[src/rtl/uart_msg_arbiter_if.sv]
// Handshake and serializer bundle for uart_msg_arbiter.
// Requester side is master; the arbiter is slave.
interface uart_msg_arbiter_if #(
  parameter int CNT_W = 16
);
  logic             req0_valid;
  logic [63:0]      req0_data;
  logic             req0_ready;
  logic             req1_valid;
  logic [63:0]      req1_data;
  logic             req1_ready;
  logic [63:0]      tx_data;
  logic [1:0]       uart_start;
  logic             busy;
  logic             grant_id;
  logic [CNT_W-1:0] cnt0;
  logic [CNT_W-1:0] cnt1;

  modport master (
    output req0_valid, req0_data,
    output req1_valid, req1_data,
    input  req0_ready, req1_ready,
    input  tx_data, uart_start, busy,
    input  grant_id, cnt0, cnt1
  );

  modport slave (
    input  req0_valid, req0_data,
    input  req1_valid, req1_data,
    output req0_ready, req1_ready,
    output tx_data, uart_start, busy,
    output grant_id, cnt0, cnt1
  );
endinterface

[src/rtl/uart_msg_arbiter.sv]
// Round-robin arbiter sharing one UART message serializer
// between CAN-frame (port 0) and status (port 1) sources.
module uart_msg_arbiter #(
  parameter int MSG_CYCLES = 108500,
  parameter int CNT_W      = 16
) (
  input  logic             clk,
  input  logic             rst,
  uart_msg_arbiter_if.slave bus
);
  localparam int W = $clog2(MSG_CYCLES);
  localparam logic [W-1:0] LOAD = W'(MSG_CYCLES - 2);

  typedef enum logic [1:0] {
    IDLE,
    START,
    WAIT
  } state_t;

  state_t           r_state;
  state_t           w_next;
  logic [W-1:0]     r_cnt;
  logic [63:0]      r_tx;
  logic             r_start;
  logic             r_busy;
  logic             r_gid;
  logic             r_last;
  logic [CNT_W-1:0] r_cnt0;
  logic [CNT_W-1:0] r_cnt1;
  logic             w_gnt0;
  logic             w_gnt1;
  logic             w_acc;

  // Ties go to the port that did not win last time.
  always_comb begin
    w_gnt0 = 1'b0;
    w_gnt1 = 1'b0;
    if (r_state == IDLE && !rst) begin
      if (bus.req0_valid && (!bus.req1_valid || r_last))
        w_gnt0 = 1'b1;
      else if (bus.req1_valid)
        w_gnt1 = 1'b1;
    end
  end

  assign w_acc = w_gnt0 | w_gnt1;

  always_comb begin
    w_next = r_state;
    unique case (r_state)
      IDLE:    if (w_acc) w_next = START;
      START:   w_next = WAIT;
      WAIT:    if (r_cnt == '0) w_next = IDLE;
      default: w_next = IDLE;
    endcase
  end

  always_ff @(posedge clk or posedge rst) begin
    if (rst) begin
      r_state <= IDLE;
      r_cnt   <= '0;
      r_tx    <= '0;
      r_start <= 1'b0;
      r_busy  <= 1'b0;
      r_gid   <= 1'b0;
      r_last  <= 1'b1;
      r_cnt0  <= '0;
      r_cnt1  <= '0;
    end else begin
      r_state <= w_next;
      r_start <= w_acc;
      r_busy  <= (w_next != IDLE);
      if (w_acc) begin
        r_tx   <= w_gnt1 ? bus.req1_data : bus.req0_data;
        r_gid  <= w_gnt1;
        r_last <= w_gnt1;
        r_cnt  <= LOAD;
        if (w_gnt0 && r_cnt0 != '1)
          r_cnt0 <= r_cnt0 + 1'b1;
        if (w_gnt1 && r_cnt1 != '1)
          r_cnt1 <= r_cnt1 + 1'b1;
      end else if (r_state == WAIT && r_cnt != '0) begin
        r_cnt <= r_cnt - 1'b1;
      end
    end
  end

  assign bus.req0_ready = w_gnt0;
  assign bus.req1_ready = w_gnt1;
  assign bus.tx_data    = r_tx;
  assign bus.uart_start = {1'b0, r_start};
  assign bus.busy       = r_busy;
  assign bus.grant_id   = r_gid;
  assign bus.cnt0       = r_cnt0;
  assign bus.cnt1       = r_cnt1;
endmodule
[src/flat_wrapper.sv]
// flat-port wrapper written by rule: the top's interface ports become plain ports
module uart_msg_arbiter_flat 
#(
  parameter int MSG_CYCLES = 108500,
  parameter int CNT_W      = 16
)
  (clk, rst, bus_req0_valid, bus_req0_data, bus_req1_valid, bus_req1_data, bus_req0_ready, bus_req1_ready, bus_tx_data, bus_uart_start, bus_busy, bus_grant_id, bus_cnt0, bus_cnt1);
  uart_msg_arbiter_if #(.CNT_W(CNT_W)) bus_i ();
  input  logic clk;
  input  logic rst;
  input wire logic [$bits(bus_i.req0_valid)-1:0] bus_req0_valid;
  input wire logic [$bits(bus_i.req0_data)-1:0] bus_req0_data;
  input wire logic [$bits(bus_i.req1_valid)-1:0] bus_req1_valid;
  input wire logic [$bits(bus_i.req1_data)-1:0] bus_req1_data;
  output wire logic [$bits(bus_i.req0_ready)-1:0] bus_req0_ready;
  output wire logic [$bits(bus_i.req1_ready)-1:0] bus_req1_ready;
  output wire logic [$bits(bus_i.tx_data)-1:0] bus_tx_data;
  output wire logic [$bits(bus_i.uart_start)-1:0] bus_uart_start;
  output wire logic [$bits(bus_i.busy)-1:0] bus_busy;
  output wire logic [$bits(bus_i.grant_id)-1:0] bus_grant_id;
  output wire logic [$bits(bus_i.cnt0)-1:0] bus_cnt0;
  output wire logic [$bits(bus_i.cnt1)-1:0] bus_cnt1;
  assign bus_i.req0_valid = bus_req0_valid;
  assign bus_i.req0_data = bus_req0_data;
  assign bus_i.req1_valid = bus_req1_valid;
  assign bus_i.req1_data = bus_req1_data;
  assign bus_req0_ready = bus_i.req0_ready;
  assign bus_req1_ready = bus_i.req1_ready;
  assign bus_tx_data = bus_i.tx_data;
  assign bus_uart_start = bus_i.uart_start;
  assign bus_busy = bus_i.busy;
  assign bus_grant_id = bus_i.grant_id;
  assign bus_cnt0 = bus_i.cnt0;
  assign bus_cnt1 = bus_i.cnt1;
  uart_msg_arbiter #(.MSG_CYCLES(MSG_CYCLES), .CNT_W(CNT_W)) u_core (.clk(clk), .rst(rst), .bus(bus_i));
endmodule
[config.mk]
export PLATFORM = ihp-sg13g2
export DESIGN_NAME = uart_msg_arbiter_flat
export DESIGN_NICKNAME = d
export VERILOG_FILES = /design/src/rtl/uart_msg_arbiter_if.sv /design/src/rtl/uart_msg_arbiter.sv /design/src/flat_wrapper.sv
export SDC_FILE = /design/constraint.sdc
export NUM_CORES = 1
export LEC_CHECK = 0
export BUFFER_PORTS_ARGS = -buffer_cell sg13g2_buf_2
export CAP_MARGIN = 20
export CORE_MARGIN = 22
export CORE_UTILIZATION = 51
export CTS_BUF_LIST = sg13g2_buf_2 sg13g2_buf_4 sg13g2_buf_8
export CTS_CLUSTER_SIZE = 4
export DETAILED_ROUTE_END_ITERATION = 6
export PLACE_DENSITY = 0.84
export SLEW_MARGIN = 20
export SYNTH_ARGS = -nofsm -noshare
export SYNTH_HDL_FRONTEND = slang
export SYNTH_SLANG_ARGS = --single-unit
export TNS_END_PERCENT = 50
[constraint.sdc]
create_clock -name clk -period 3.4 [get_ports clk]
set_input_delay 0.34 -clock clk [delete_from_list [all_inputs] [get_ports clk]]
set_output_delay 0.34 -clock clk [all_outputs]
set_load 0.02 [all_outputs]
==> results of run 1 <==
placed cells by master, fill, tap and decap left out, types with 2 or more instances in the layout:
master	instances
and3_1	4
inv_1	99
and2_1	8
nor2_1	13
a221oi_1	6
dfrbpq_1	118
nand2b_1	8
xnor2_1	11
nand3_1	12
buf_4	33
and4_1	4
nor3_2	4
or3_1	2
buf_1	51
nor4_1	3
a22oi_1	66
a21o_1	9
or2_1	3
nand4_1	10
mux2_1	6
buf_8	16
buf_2	233
o21ai_1	82
nor2b_1	4
nand2_1	17
xor2_1	5
a21oi_1	17
nor4_2	2
nor3_1	11
cell families after synthesis:
logic type	synth area share, %
AOI/OAI and AO/OA	18.7
xor gates and xnor gates	2.37
buffers and inverters	8.21
DFF	58.9
muxes	1.11
other	0.0740
and+or+nand+nor	10.7
per-layer routing:
| layer | track usage (%) | wire [um] |
|---|---|---|
| Metal5 | 0 | 0 |
| Metal3 | 15.2 | 10700 |
| Metal2 | 26.0 | 13300 |
| Metal4 | 0.596 | 1100 |
final timing paths:
| path | start | endpoint | slack (ns) | cells after the start |
|---|---|---|---|---|
| max in group asynchronous | rst | u_core.bus.tx_data[41] | 2.23 | 6 |
| min in group asynchronous | rst | u_core.r_cnt[11] | 0.21 | 2 |
| worst min-delay path | bus_req0_data[5] | u_core.bus.tx_data[5] | 0.11 | 3 |
| worst min register to register | u_core.bus.cnt0[6] | u_core.bus.cnt0[6] | 0.29 | 1 |
| worst max-delay path | u_core.r_state[0] | u_core.bus.tx_data[39] | 1.55 | 9 |
| worst max register to register | u_core.r_state[0] | u_core.bus.tx_data[39] | 1.55 | 9 |
worst register-to-register path, stage delays in order (launching register included):
cell and delay, ns:
dfrbpq_1 0.21, nor3_2 0.16, nand3_1 0.29, inv_2 0.20
buf_1 0.18, buf_1 0.14, buf_1 0.16, buf_1 0.20
a22oi_1 0.12, o21ai_1 0.06
synthesized netlist by cell type (all sizes together), types with 5 or more instances:
cell type  count
nand4         10
nand2         17
dfrbpq       118
o21ai         82
buf           36
a21oi         18
and2           8
xor2           5
nand2b         8
inv           90
nor4           5
a221oi         6
nor3          15
nand3         12
mux2           6
xnor2         11
a21o           9
nor2          14
a22oi         66
power groups by stage:
stage | clock (W) | sequential, W | combinational [W]
global placement | 0 | 0.00271 | 0.00124
detailed placement | 0 | 0.00273 | 0.00127
global route | 0.00120 | 0.00275 | 0.00139
finish | 0.00112 | 0.00271 | 0.00128
floorplan | 0 | 0.00293 | 0.000478
CTS | 0.00113 | 0.00272 | 0.00128
cell type report:
| class | count | area [um^2] | share of cell area [%] |
|---|---|---|---|
| Inverter | 90 | 492 | 3.81 |
| Clock inverter | 10 | 54.4 | 0.422 |
| Multi-Input combinational cell | 310 | 3220 | 25.0 |
| Clock buffer | 49 | 856 | 6.64 |
| Timing Repair Buffer | 284 | 2480 | 19.3 |
| Sequential cell | 118 | 5780 | 44.8 |
| Tie cell | 1 | 7.26 | 0.0563 |
through the flow:
stage | instances | cell area, um^2 | power (W) | util (%)
3_3_place_gp | 803 | 12000 | 0.00395 | 63.7
5_1_grt | 862 | 12900 | 0.00534 | 68.5
2_1_floorplan | 555 | 9810 | 0.00341 | -
4_1_cts | 862 | 12900 | 0.00512 | 68.5
6_report | 862 | 12900 | 0.00511 | 68.5
3_5_place_dp | 803 | 12000 | 0.00400 | 63.7
sequential cells by signal (all words and copies together) (netlist names):
register	cells
u_core.bus.busy	1
u_core.bus.cnt0	16
u_core.bus.cnt1	16
u_core.bus.grant_id	1
u_core.bus.tx_data	64
u_core.r_cnt	17
u_core.r_last	1
u_core.r_state	2
==> results.md, run 1 <==
* Post-route setup slack at 1.55 ns
* Clock power frac at 21.9%
* Initial antenna violation count at 0
* Grt ovf at 0
* Max Freq at 0.539 GHz
* GRT Overall Usage at 10.1%
* DRT iter0 DRCs at 419
* Die X at 183 um
* Post-DP HPWL at 20.3 mm
* Ys flop type: dfrbpq_1
* # port buffers at 232
* Post-CTS Resized at 0
* Final hold vios at 0
* Flop pwr share at 53.1%
* Total CTS buffers at 49
* Postcts setup bufs at 0
* Setup TNS at 0 ns
* Yosys Warn Count at 1
* Clock Skew at 0.0101 ns
* Post-Syn Area at 0.00981 mm^2
* Crit-path cells: nor3_2 -> nand3_1 -> inv_2 -> buf_1 -> buf_1 -> buf_1 -> buf_1 -> a22oi_1 -> o21ai_1
* CTS tree: done
* VDD IR-drop max at 3.78 mV
* Syn_area_per_cell at 17.7 um^2
* Core area at 0.0188 mm^2
* Routability cong. at 0.638
* CP Class: reg2reg
* Internal power at 0.00371 W
* Endpoints failing setup at 0
* Routed wire length at 25.1 mm
* Synth area leaders: dfrbpq_1, o21ai_1, a22oi_1
* Max-fanout violation count at 1
* Tapcell count at 0
* Share of layout cells above drive strength 1 at 33.8%
* Startpoint Class: flip-flop
* Slew @ Worst Pin at 0.379 ns
* Mapped Cells at 555
* Critical Path AT at 2.14 ns
* P_sw at 0.00140 W
* DR vias/cell at 6.06
* Total Nets Final at 986
* DRT antenna net count at 0
* Worst Hold Class: in2reg
* Worst slack, placed at 1.41 ns
* # H-tree levels at 5
* Worst Path Max Fanout at 8
* Endpoint type of the worst setup path: flip-flop
* Std cell rows at 36
* Syn_nets at 687
* Hold_ws at 0.113 ns
* Pwr dens at 396 mW/mm^2
* CP dominant cell by count: buf_1
* Vias in the first global route at 5332
* Count of pins over their slew limit at 0
* Die Y at 183 um
* CP top delay family: buffers and inverters
* Seq cells post-synth at 118
* # diodes at 0
* CTS Hold Bufs at 0
* I/O pin total at 234
* Layout area overhead at 31.4%
* Drc violations at 0
* Clk buf depth at 3
* Worst-Skew Late Latency at 0.43 ns
* Starting Density at 52.2%
* RSZ-0062 raised after global routing: no
* Logic pwr share at 25.0%
* WP data required at 3.69 ns
* Critical-path top delay cell: nand3_1
* Min cycle time layout at 1.85 ns
* Tcrit/Tclk final at 54.6%
* Failing checks: fanout limit
* Layout fillers at 880
* Clock transition at the registers of the reported paths at 0.04 ns
* WL/cell at 29.2 um
* Detailed Routing Iterations Pass 1 at 4
* Die area at 0.0334 mm^2
* Relative slew slack at 84.9%
* Switching Share at 27.4%
* Maxcap violations at 0
* Status: finished, violations left
* Root Buffer: buf_4
* Post-synth top area share at 58.9%
* CTS Sinks at 118
* Yosys top cell by area: dfrbpq_1
* Largest net degree at the start of global routing at 17
* Distinct cells, synth at 34
* First-pass GRT wire length at 38.0 mm
* WP buf/inv at 5
* Total number of vias at 5226
* Seq/Total Area, Yosys at 58.9%
* Crit-path max cell delay at 0.29 ns
* Leakage at 460 nW
No activity file was read; power rests on OpenSTA's default activity.
==> inputs of run 2 (changes only) <==
clock period = 1.8 ns   (was 3.4 ns; I/O delays follow)
==> run 2 against run 1 <==
  * The run ends with fanout limit, setup timing unresolved
  * Count of clock-buffer cells in the layout unchanged
  * Critical path depth rose by 3
  * Sequential share of layout area decreased by 6.6 points
  * Fmax grew 2.6%
  * Setup slack got worse by 1.6 ns
  * Power increased by 100%
  * Combinational power is 140% higher
  * Worst hold slack got worse by 0.11 ns
  * Routed wire length grew 45%
  * Largest power group unchanged
==> results.md, run 2 (same netlist as run 1, synthesis figures left out) <==
* Initial antenna violation count at 0 (unchanged)
* Clk buf depth at 3 (unchanged)
* Largest net degree at the start of global routing at 17 (unchanged)
* CP dominant cell by count: buf_1
* # port buffers at 232 (unchanged)
* Launch point of the worst path: u_core.r_state[0]
* Hold Path Cell Cnt at 3 (unchanged)
* CTS tree: done
* Startpoint Class: flip-flop
* # diodes at 0 (unchanged)
* Min cycle time layout at 1.81 ns (-0.0464 ns)
* Routability cong. at 0.617 (-3.3%)
* Max Freq at 0.553 GHz (+2.6%)
* Endpoints failing setup at 3 (+3)
* Relative slew slack at 82.2% (-2.7 points)
* Pwr dens at 692 mW/mm^2 (+74%)
* Critical-path top delay cell: nor3_2
* Crit-path max cell delay at 0.22 ns (-0.07 ns)
* Root Buffer: buf_4
* Final hold vios at 0 (unchanged)
* RR Startpoint: u_core.r_state[0]
* Worst slack, placed at 0.293 ns (-1.11 ns)
* WL/cell at 36.2 um (+24%)
* Clock transition at the registers of the reported paths at 0.04 ns (about the same)
* DRT iter0 DRCs at 925 (+120%)
* Metal2 WL at 18.5 mm (+39%)
* Share of layout cells above drive strength 1 at 30.3% (-3.5 points)
* Setup TNS at -0.0206 ns (-0.0206 ns)
* Crit-path cells: nor3_2 -> nand3_1 -> buf_1 -> buf_1 -> buf_1 -> buf_1 -> buf_1 -> buf_1 -> buf_1 -> nor3_2 -> nand3_1 -> mux2_1
* Total number of vias at 6801 (+30%)
* Post-DP HPWL at 20.3 mm (about the same)
* Std cell rows at 36 (unchanged)
* Drc violations at 0 (unchanged)
* RSZ-0062 raised after global routing: yes
* Tapcell count at 0 (unchanged)
* DRT antenna net count at 0 (unchanged)
* WL Metal3 at 12.7 mm (+18%)
* Tcrit/Tclk final at 100% (+46 points)
* I/O pin total at 234 (unchanged)
* CTS Sinks at 118 (unchanged)
* Routed wire length at 36.5 mm (+45%)
* R2R setup slack at -0.008 ns (-1.55 ns)
* R2R depth at 12 (+3)
* # H-tree levels at 5 (unchanged)
* Max-fanout violation count at 1 (unchanged)
* Starting Density at 52.2% (unchanged)
* Worst Hold Class: in2reg
* Post-route setup slack at -0.00832 ns (-1.55 ns)
* Vias in the first global route at 6277 (+18%)
* Layout area overhead at 54.1%
* Most frequent cells in the layout: buf_2, dlygate4sd3_1, dfrbpq_1, inv_1, o21ai_1
* Worst Path Max Fanout at 6 (-2)
* Die area at 0.0334 mm^2 (unchanged)
* Clock Skew at 0.0243 ns (+0.0142 ns)
* Leading cell type in the layout, fill and taps excluded: buf_2
* Failing checks: fanout limit, setup timing
* Total Nets Final at 1131 (+15%)
* Endpoint type of the worst setup path: flip-flop
* RR Endpoint: u_core.bus.cnt1[9]
* Core area at 0.0188 mm^2 (unchanged)
* First-pass GRT wire length at 51.4 mm (+35%)
* Status: finished, violations left
* Grt ovf at 0 (unchanged)
* Metal4 WL post-DR at 5.33 mm (+380%)
* Total CTS buffers at 49 (unchanged)
* WP buf/inv at 7 (+2)
* GRT Overall Usage at 14.2% (+4.1 points)
* Worst-Skew Late Latency at 0.45 ns (+0.02 ns)
* WP data required at 2.11 ns (-1.58 ns)
* VDD IR-drop max at 8.81 mV (+130%)
* Slew @ Worst Pin at 0.447 ns (+0.0672 ns)
* Highest routed layer: Metal5
* Maxcap violations at 0 (unchanged)
* Critical path depth at 12 (+3)
* Die X at 183 um (unchanged)
* CP Class: reg2reg
* Count of pins over their slew limit at 0 (unchanged)
* CP top delay family: simple AND/OR/NAND/NOR gates
* DR vias/cell at 6.75 (+11%)
* Leakage at 401 nW (-13%)
* Die Y at 183 um (unchanged)
* Critical Path AT at 2.12 ns (-0.02 ns)
* Detailed Routing Iterations Pass 1 at 5 (+1)
* Largest register FFs at 64 (unchanged)
* CP Capture Point: u_core.bus.cnt1[9]
## run 2: changes by cell type in the layout (fill, tap and decap cells not counted), sizes merged
cell / previous run / this run
buf: 333 / 352
dlygate4sd3: 0 / 126
## run 2: how the worst min path moves through the flow
stage	startpoint	end	slack, ns
2_1_floorplan	u_core.r_cnt[13]	u_core.r_cnt[13]	0.29
3_3_place_gp	u_core.bus.cnt0[6]	u_core.bus.cnt0[6]	0.28
3_5_place_dp	u_core.bus.tx_data[8]	u_core.bus.tx_data[8]	0.29
4_1_cts	bus_req1_data[0]	u_core.bus.tx_data[0]	0.008
5_1_grt	bus_req1_data[0]	u_core.bus.tx_data[0]	0.01
6_report	bus_req1_data[12]	u_core.bus.tx_data[12]	0.008
## run 2: layer usage
layer | GRT usage (%) | vias up
Metal1 | - | 2918
Metal2 | 39.9 | 3244
Metal3 | 16.8 | 633
Metal4 | 3.24 | 6
Metal5 | 0 | -
## run 2: worst register-to-register path, stage delays in order, from the launching register on
cell and delay (ns):
dfrbpq_1 0.21, nor3_2 0.19, nand3_1 0.17, buf_1 0.11
buf_1 0.07, buf_1 0.07, buf_1 0.06, buf_1 0.06
buf_1 0.06, buf_1 0.13, nor3_2 0.22, nand3_1 0.16
mux2_1 0.16
## run 2: power breakdown
group | total (W) | internal (W) | switching (W)
clock | 0.00224 | 0.00134 | 0.000900
sequential | 0.00519 | 0.00475 | 0.000444
combinational | 0.00303 | 0.00124 | 0.00179
total | 0.0105 | 0.00732 | 0.00313
## run 2: metrics by stage
| step | std cells | area [um^2] | power [W] | hold slack (ns) | util [%] |
|---|---|---|---|---|---|
| after floorplan | 555 | 9810 | 0.00643 | 0.287 | - |
| after global placement | 809 | 12000 | 0.00747 | 0.279 | 64.0 |
| after detailed placement | 809 | 12000 | 0.00756 | 0.290 | 64.0 |
| after CTS | 995 | 15000 | 0.0100 | 0.00813 | 79.9 |
| after global routing | 1007 | 15100 | 0.0108 | 0.0105 | 80.4 |
| final | 1007 | 15100 | 0.0105 | 0.00758 | 80.4 |
## run 2: area by class of cell
cell class	instances	area (um^2)
fillers	581	3690
clock inverters	10	54.4
multi-input cells	310	3220
inverters	90	494
clock buffers	49	856
repair buffers	429	4710
tie cells	1	7.26
flip-flops and latches	118	5780
## run 2: timing repair
| item | 4_1_cts | 5_1_grt |
|---|---|---|
| hold buffers | 127 | 0 |
| gates resized for setup | 0 | 8 |
| setup buffers | 0 | 13 |
| setup endpoints to repair | 0 | 36 |
| endpoints found under the hold margin | 64 | 0 |
==> inputs of run 3 (changes only) <==
CTS_BUF_LIST = sg13g2_buf_4   (was sg13g2_buf_2 sg13g2_buf_4 sg13g2_buf_8)
==> run 3 against run 2 <==
  * The flow finishes with violations (fanout limit)
  * Register-to-register slack improved by 0.14 ns
  * Combinational power fell by 14%
  * Clock power fell by 22%
  * Sequential power fell by 1%
  * Via count fell by 15%
  * Critical path depth fell by 5
  * Cell count fell by 7.7%
  * First-iteration DRC count fell by 48%
  * Setup slack improved by 0.14 ns
  * Sequential share of layout area rose by 3.6 points
  * Utilization fell by 7.0 points
  * Design area fell by 8.7%
  * Largest cell class unchanged
==> results.md, run 3 (same netlist as run 1, synthesis figures left out) <==
* Status: finished, violations left
* Failing checks: fanout limit
* # port buffers at 232 (unchanged)
* Initial antenna violation count at 0 (unchanged)
* CTS tree: done
* Largest net degree at the start of global routing at 17 (unchanged)
* Root Buffer: buf_4
* Leakage at 435 nW (+8.6%)
* Post-route setup slack at 0.128 ns (+0.136 ns)
* Die area at 0.0334 mm^2 (unchanged)
* Startpoint Class: flip-flop
* CP Class: reg2reg
* Total number of vias at 5759 (-15%)
* Footprint of the multi-input gates at 0.00322 mm^2 (unchanged)
* Largest register FFs at 64 (unchanged)
* # diodes at 0 (unchanged)
* Leading cell type in the layout, fill and taps excluded: buf_2
* Layout area overhead at 40.7%
* DP Area at 0.0120 mm^2 (unchanged)
* Routability cong. at 0.617 (unchanged)
* Register Area at 0.00578 mm^2 (unchanged)
* Share of layout cells above drive strength 1 at 32.3% (+2.0 points)
* Cell area after layout at 0.0138 mm^2 (-8.7%)
* Relative slew slack at 86.6% (+4.4 points)
* I/O pin total at 234 (unchanged)
* Maxcap violations at 0 (unchanged)
* Final hold vios at 0 (unchanged)
* Core area at 0.0188 mm^2 (unchanged)
* Total CTS buffers at 49 (unchanged)
* DRT iter0 DRCs at 485 (-48%)
* Worst-Skew Late Latency at 0.38 ns (-0.07 ns)
* Tapcell count at 0 (unchanged)
* Max Freq at 0.598 GHz (+8.1%)
* Endpoints failing setup at 0 (-3)
* Clk buf depth at 3 (unchanged)
* Min cycle time layout at 1.67 ns (-0.136 ns)
* Grt ovf at 0 (unchanged)
* Worst Path Max Fanout at 8 (+2)
* Endpoint type of the worst setup path: flip-flop
* Most frequent cells in the layout: buf_2, dfrbpq_1, inv_1, o21ai_1, a22oi_1
* Total Nets Final at 1053 (-6.9%)
* # H-tree levels at 5 (unchanged)
* WL/cell at 30.7 um (-15%)
* Worst slack, placed at 0.293 ns (unchanged)
* Vias in the first global route at 5540 (-12%)
* Clock Skew at 0.0194 ns (-0.00485 ns)
* Critical Path AT at 1.92 ns (-0.20 ns)
* Tcrit/Tclk final at 92.9% (-7.6 points)
* Die Y at 183 um (unchanged)
* Layout fillers at 747 (+29%)
* Drc violations at 0 (unchanged)
* WP data required at 2.04 ns (-0.07 ns)
* CTS Sinks at 118 (unchanged)
* Slew @ Worst Pin at 0.335 ns (-0.111 ns)
* Worst Hold Class: in2reg
* Post-DP HPWL at 20.3 mm (unchanged)
* Std cell rows at 36 (unchanged)
* Detailed Routing Iterations Pass 1 at 5 (unchanged)
* DR vias/cell at 6.20 (-8.2%)
* First-pass GRT wire length at 41.4 mm (-19%)
* Hold_ws at 0.0182 ns (+0.0106 ns)
* Count of pins over their slew limit at 0 (unchanged)
* DRT antenna net count at 0 (unchanged)
* VDD IR-drop max at 8.62 mV (-2.2%)
* Pwr dens at 687 mW/mm^2 (-0.71%)
* Starting Density at 52.2% (unchanged)
* Tot Pwr at 0.00948 W (-9.3%)
* Clock transition at the registers of the reported paths at 0.04 ns (about the same)
* GRT Overall Usage at 11.1% (-3.0 points)
* Max-fanout violation count at 1 (unchanged)
* Die X at 183 um (unchanged)
* Routed wire length at 28.5 mm (-22%)
run 3: metrics by stage:
stage / std cells / utilization [%] / TNS [ns]
3_3_place_gp: 809 / 64.0 / 0
4_1_cts: 918 / 72.4 / 0
2_1_floorplan: 555 / - / 0
3_5_place_dp: 809 / 64.0 / 0
5_1_grt: 929 / 73.4 / -0.00112
6_report: 929 / 73.4 / 0
run 3: final cells by class:
class / instances / area share [%]
inverter: 90 / 3.58
clock buffer: 49 / 5.15
sequential: 118 / 41.9
clock inverter: 10 / 0.394
multi-input combinational: 310 / 23.3
timing repair buffer: 351 / 25.6
tie: 1 / 0.0526
run 3: critical path, stage by stage, from the launching register on:
cell	delay [ns]
dfrbpq_1	0.21
nor3_2	0.16
and3_1	0.30
buf_2	0.20
buf_2	0.16
a22oi_1	0.07
dlygate4sd3_1	0.40
o21ai_1	0.04
run 3: report_power, final:
part | switching, W | total (W) | internal, W
logic | 0.00156 | 0.00260 | 0.00104
registers | 0.000383 | 0.00513 | 0.00475
clock network | 0.000739 | 0.00175 | 0.00101
total | 0.00268 | 0.00948 | 0.00680
run 3: routing by layer:
layer | track usage (%) | wire length [um] | up-vias
Metal5 | 0 | 0 | -
Metal4 | 1.11 | 2320 | 0
Metal3 | 15.5 | 11200 | 320
Metal2 | 29.8 | 15000 | 2682
Metal1 | - | - | 2757
run 3: timing repair:
item	in CTS	in global routing
resized for setup	0	2
setup buffers	0	0
hold endpoints to repair	33	11
endpoints found under the setup margin	0	2
hold buffers	50	11
run 3: final timing paths:
kind                                  startpoint                     end  slack [ns]  cells after the start
max reg2reg                    u_core.r_state[0]  u_core.bus.tx_data[13]        0.13                      7
min in group asynchronous                    rst        u_core.r_cnt[12]        0.10                      2
min reg2reg                u_core.bus.tx_data[8]   u_core.bus.tx_data[8]        0.30                      2
max                            u_core.r_state[0]  u_core.bus.tx_data[13]        0.13                      7
max in group asynchronous                    rst  u_core.bus.tx_data[32]        1.07                      5
min                            bus_req1_data[25]  u_core.bus.tx_data[25]        0.02                      3
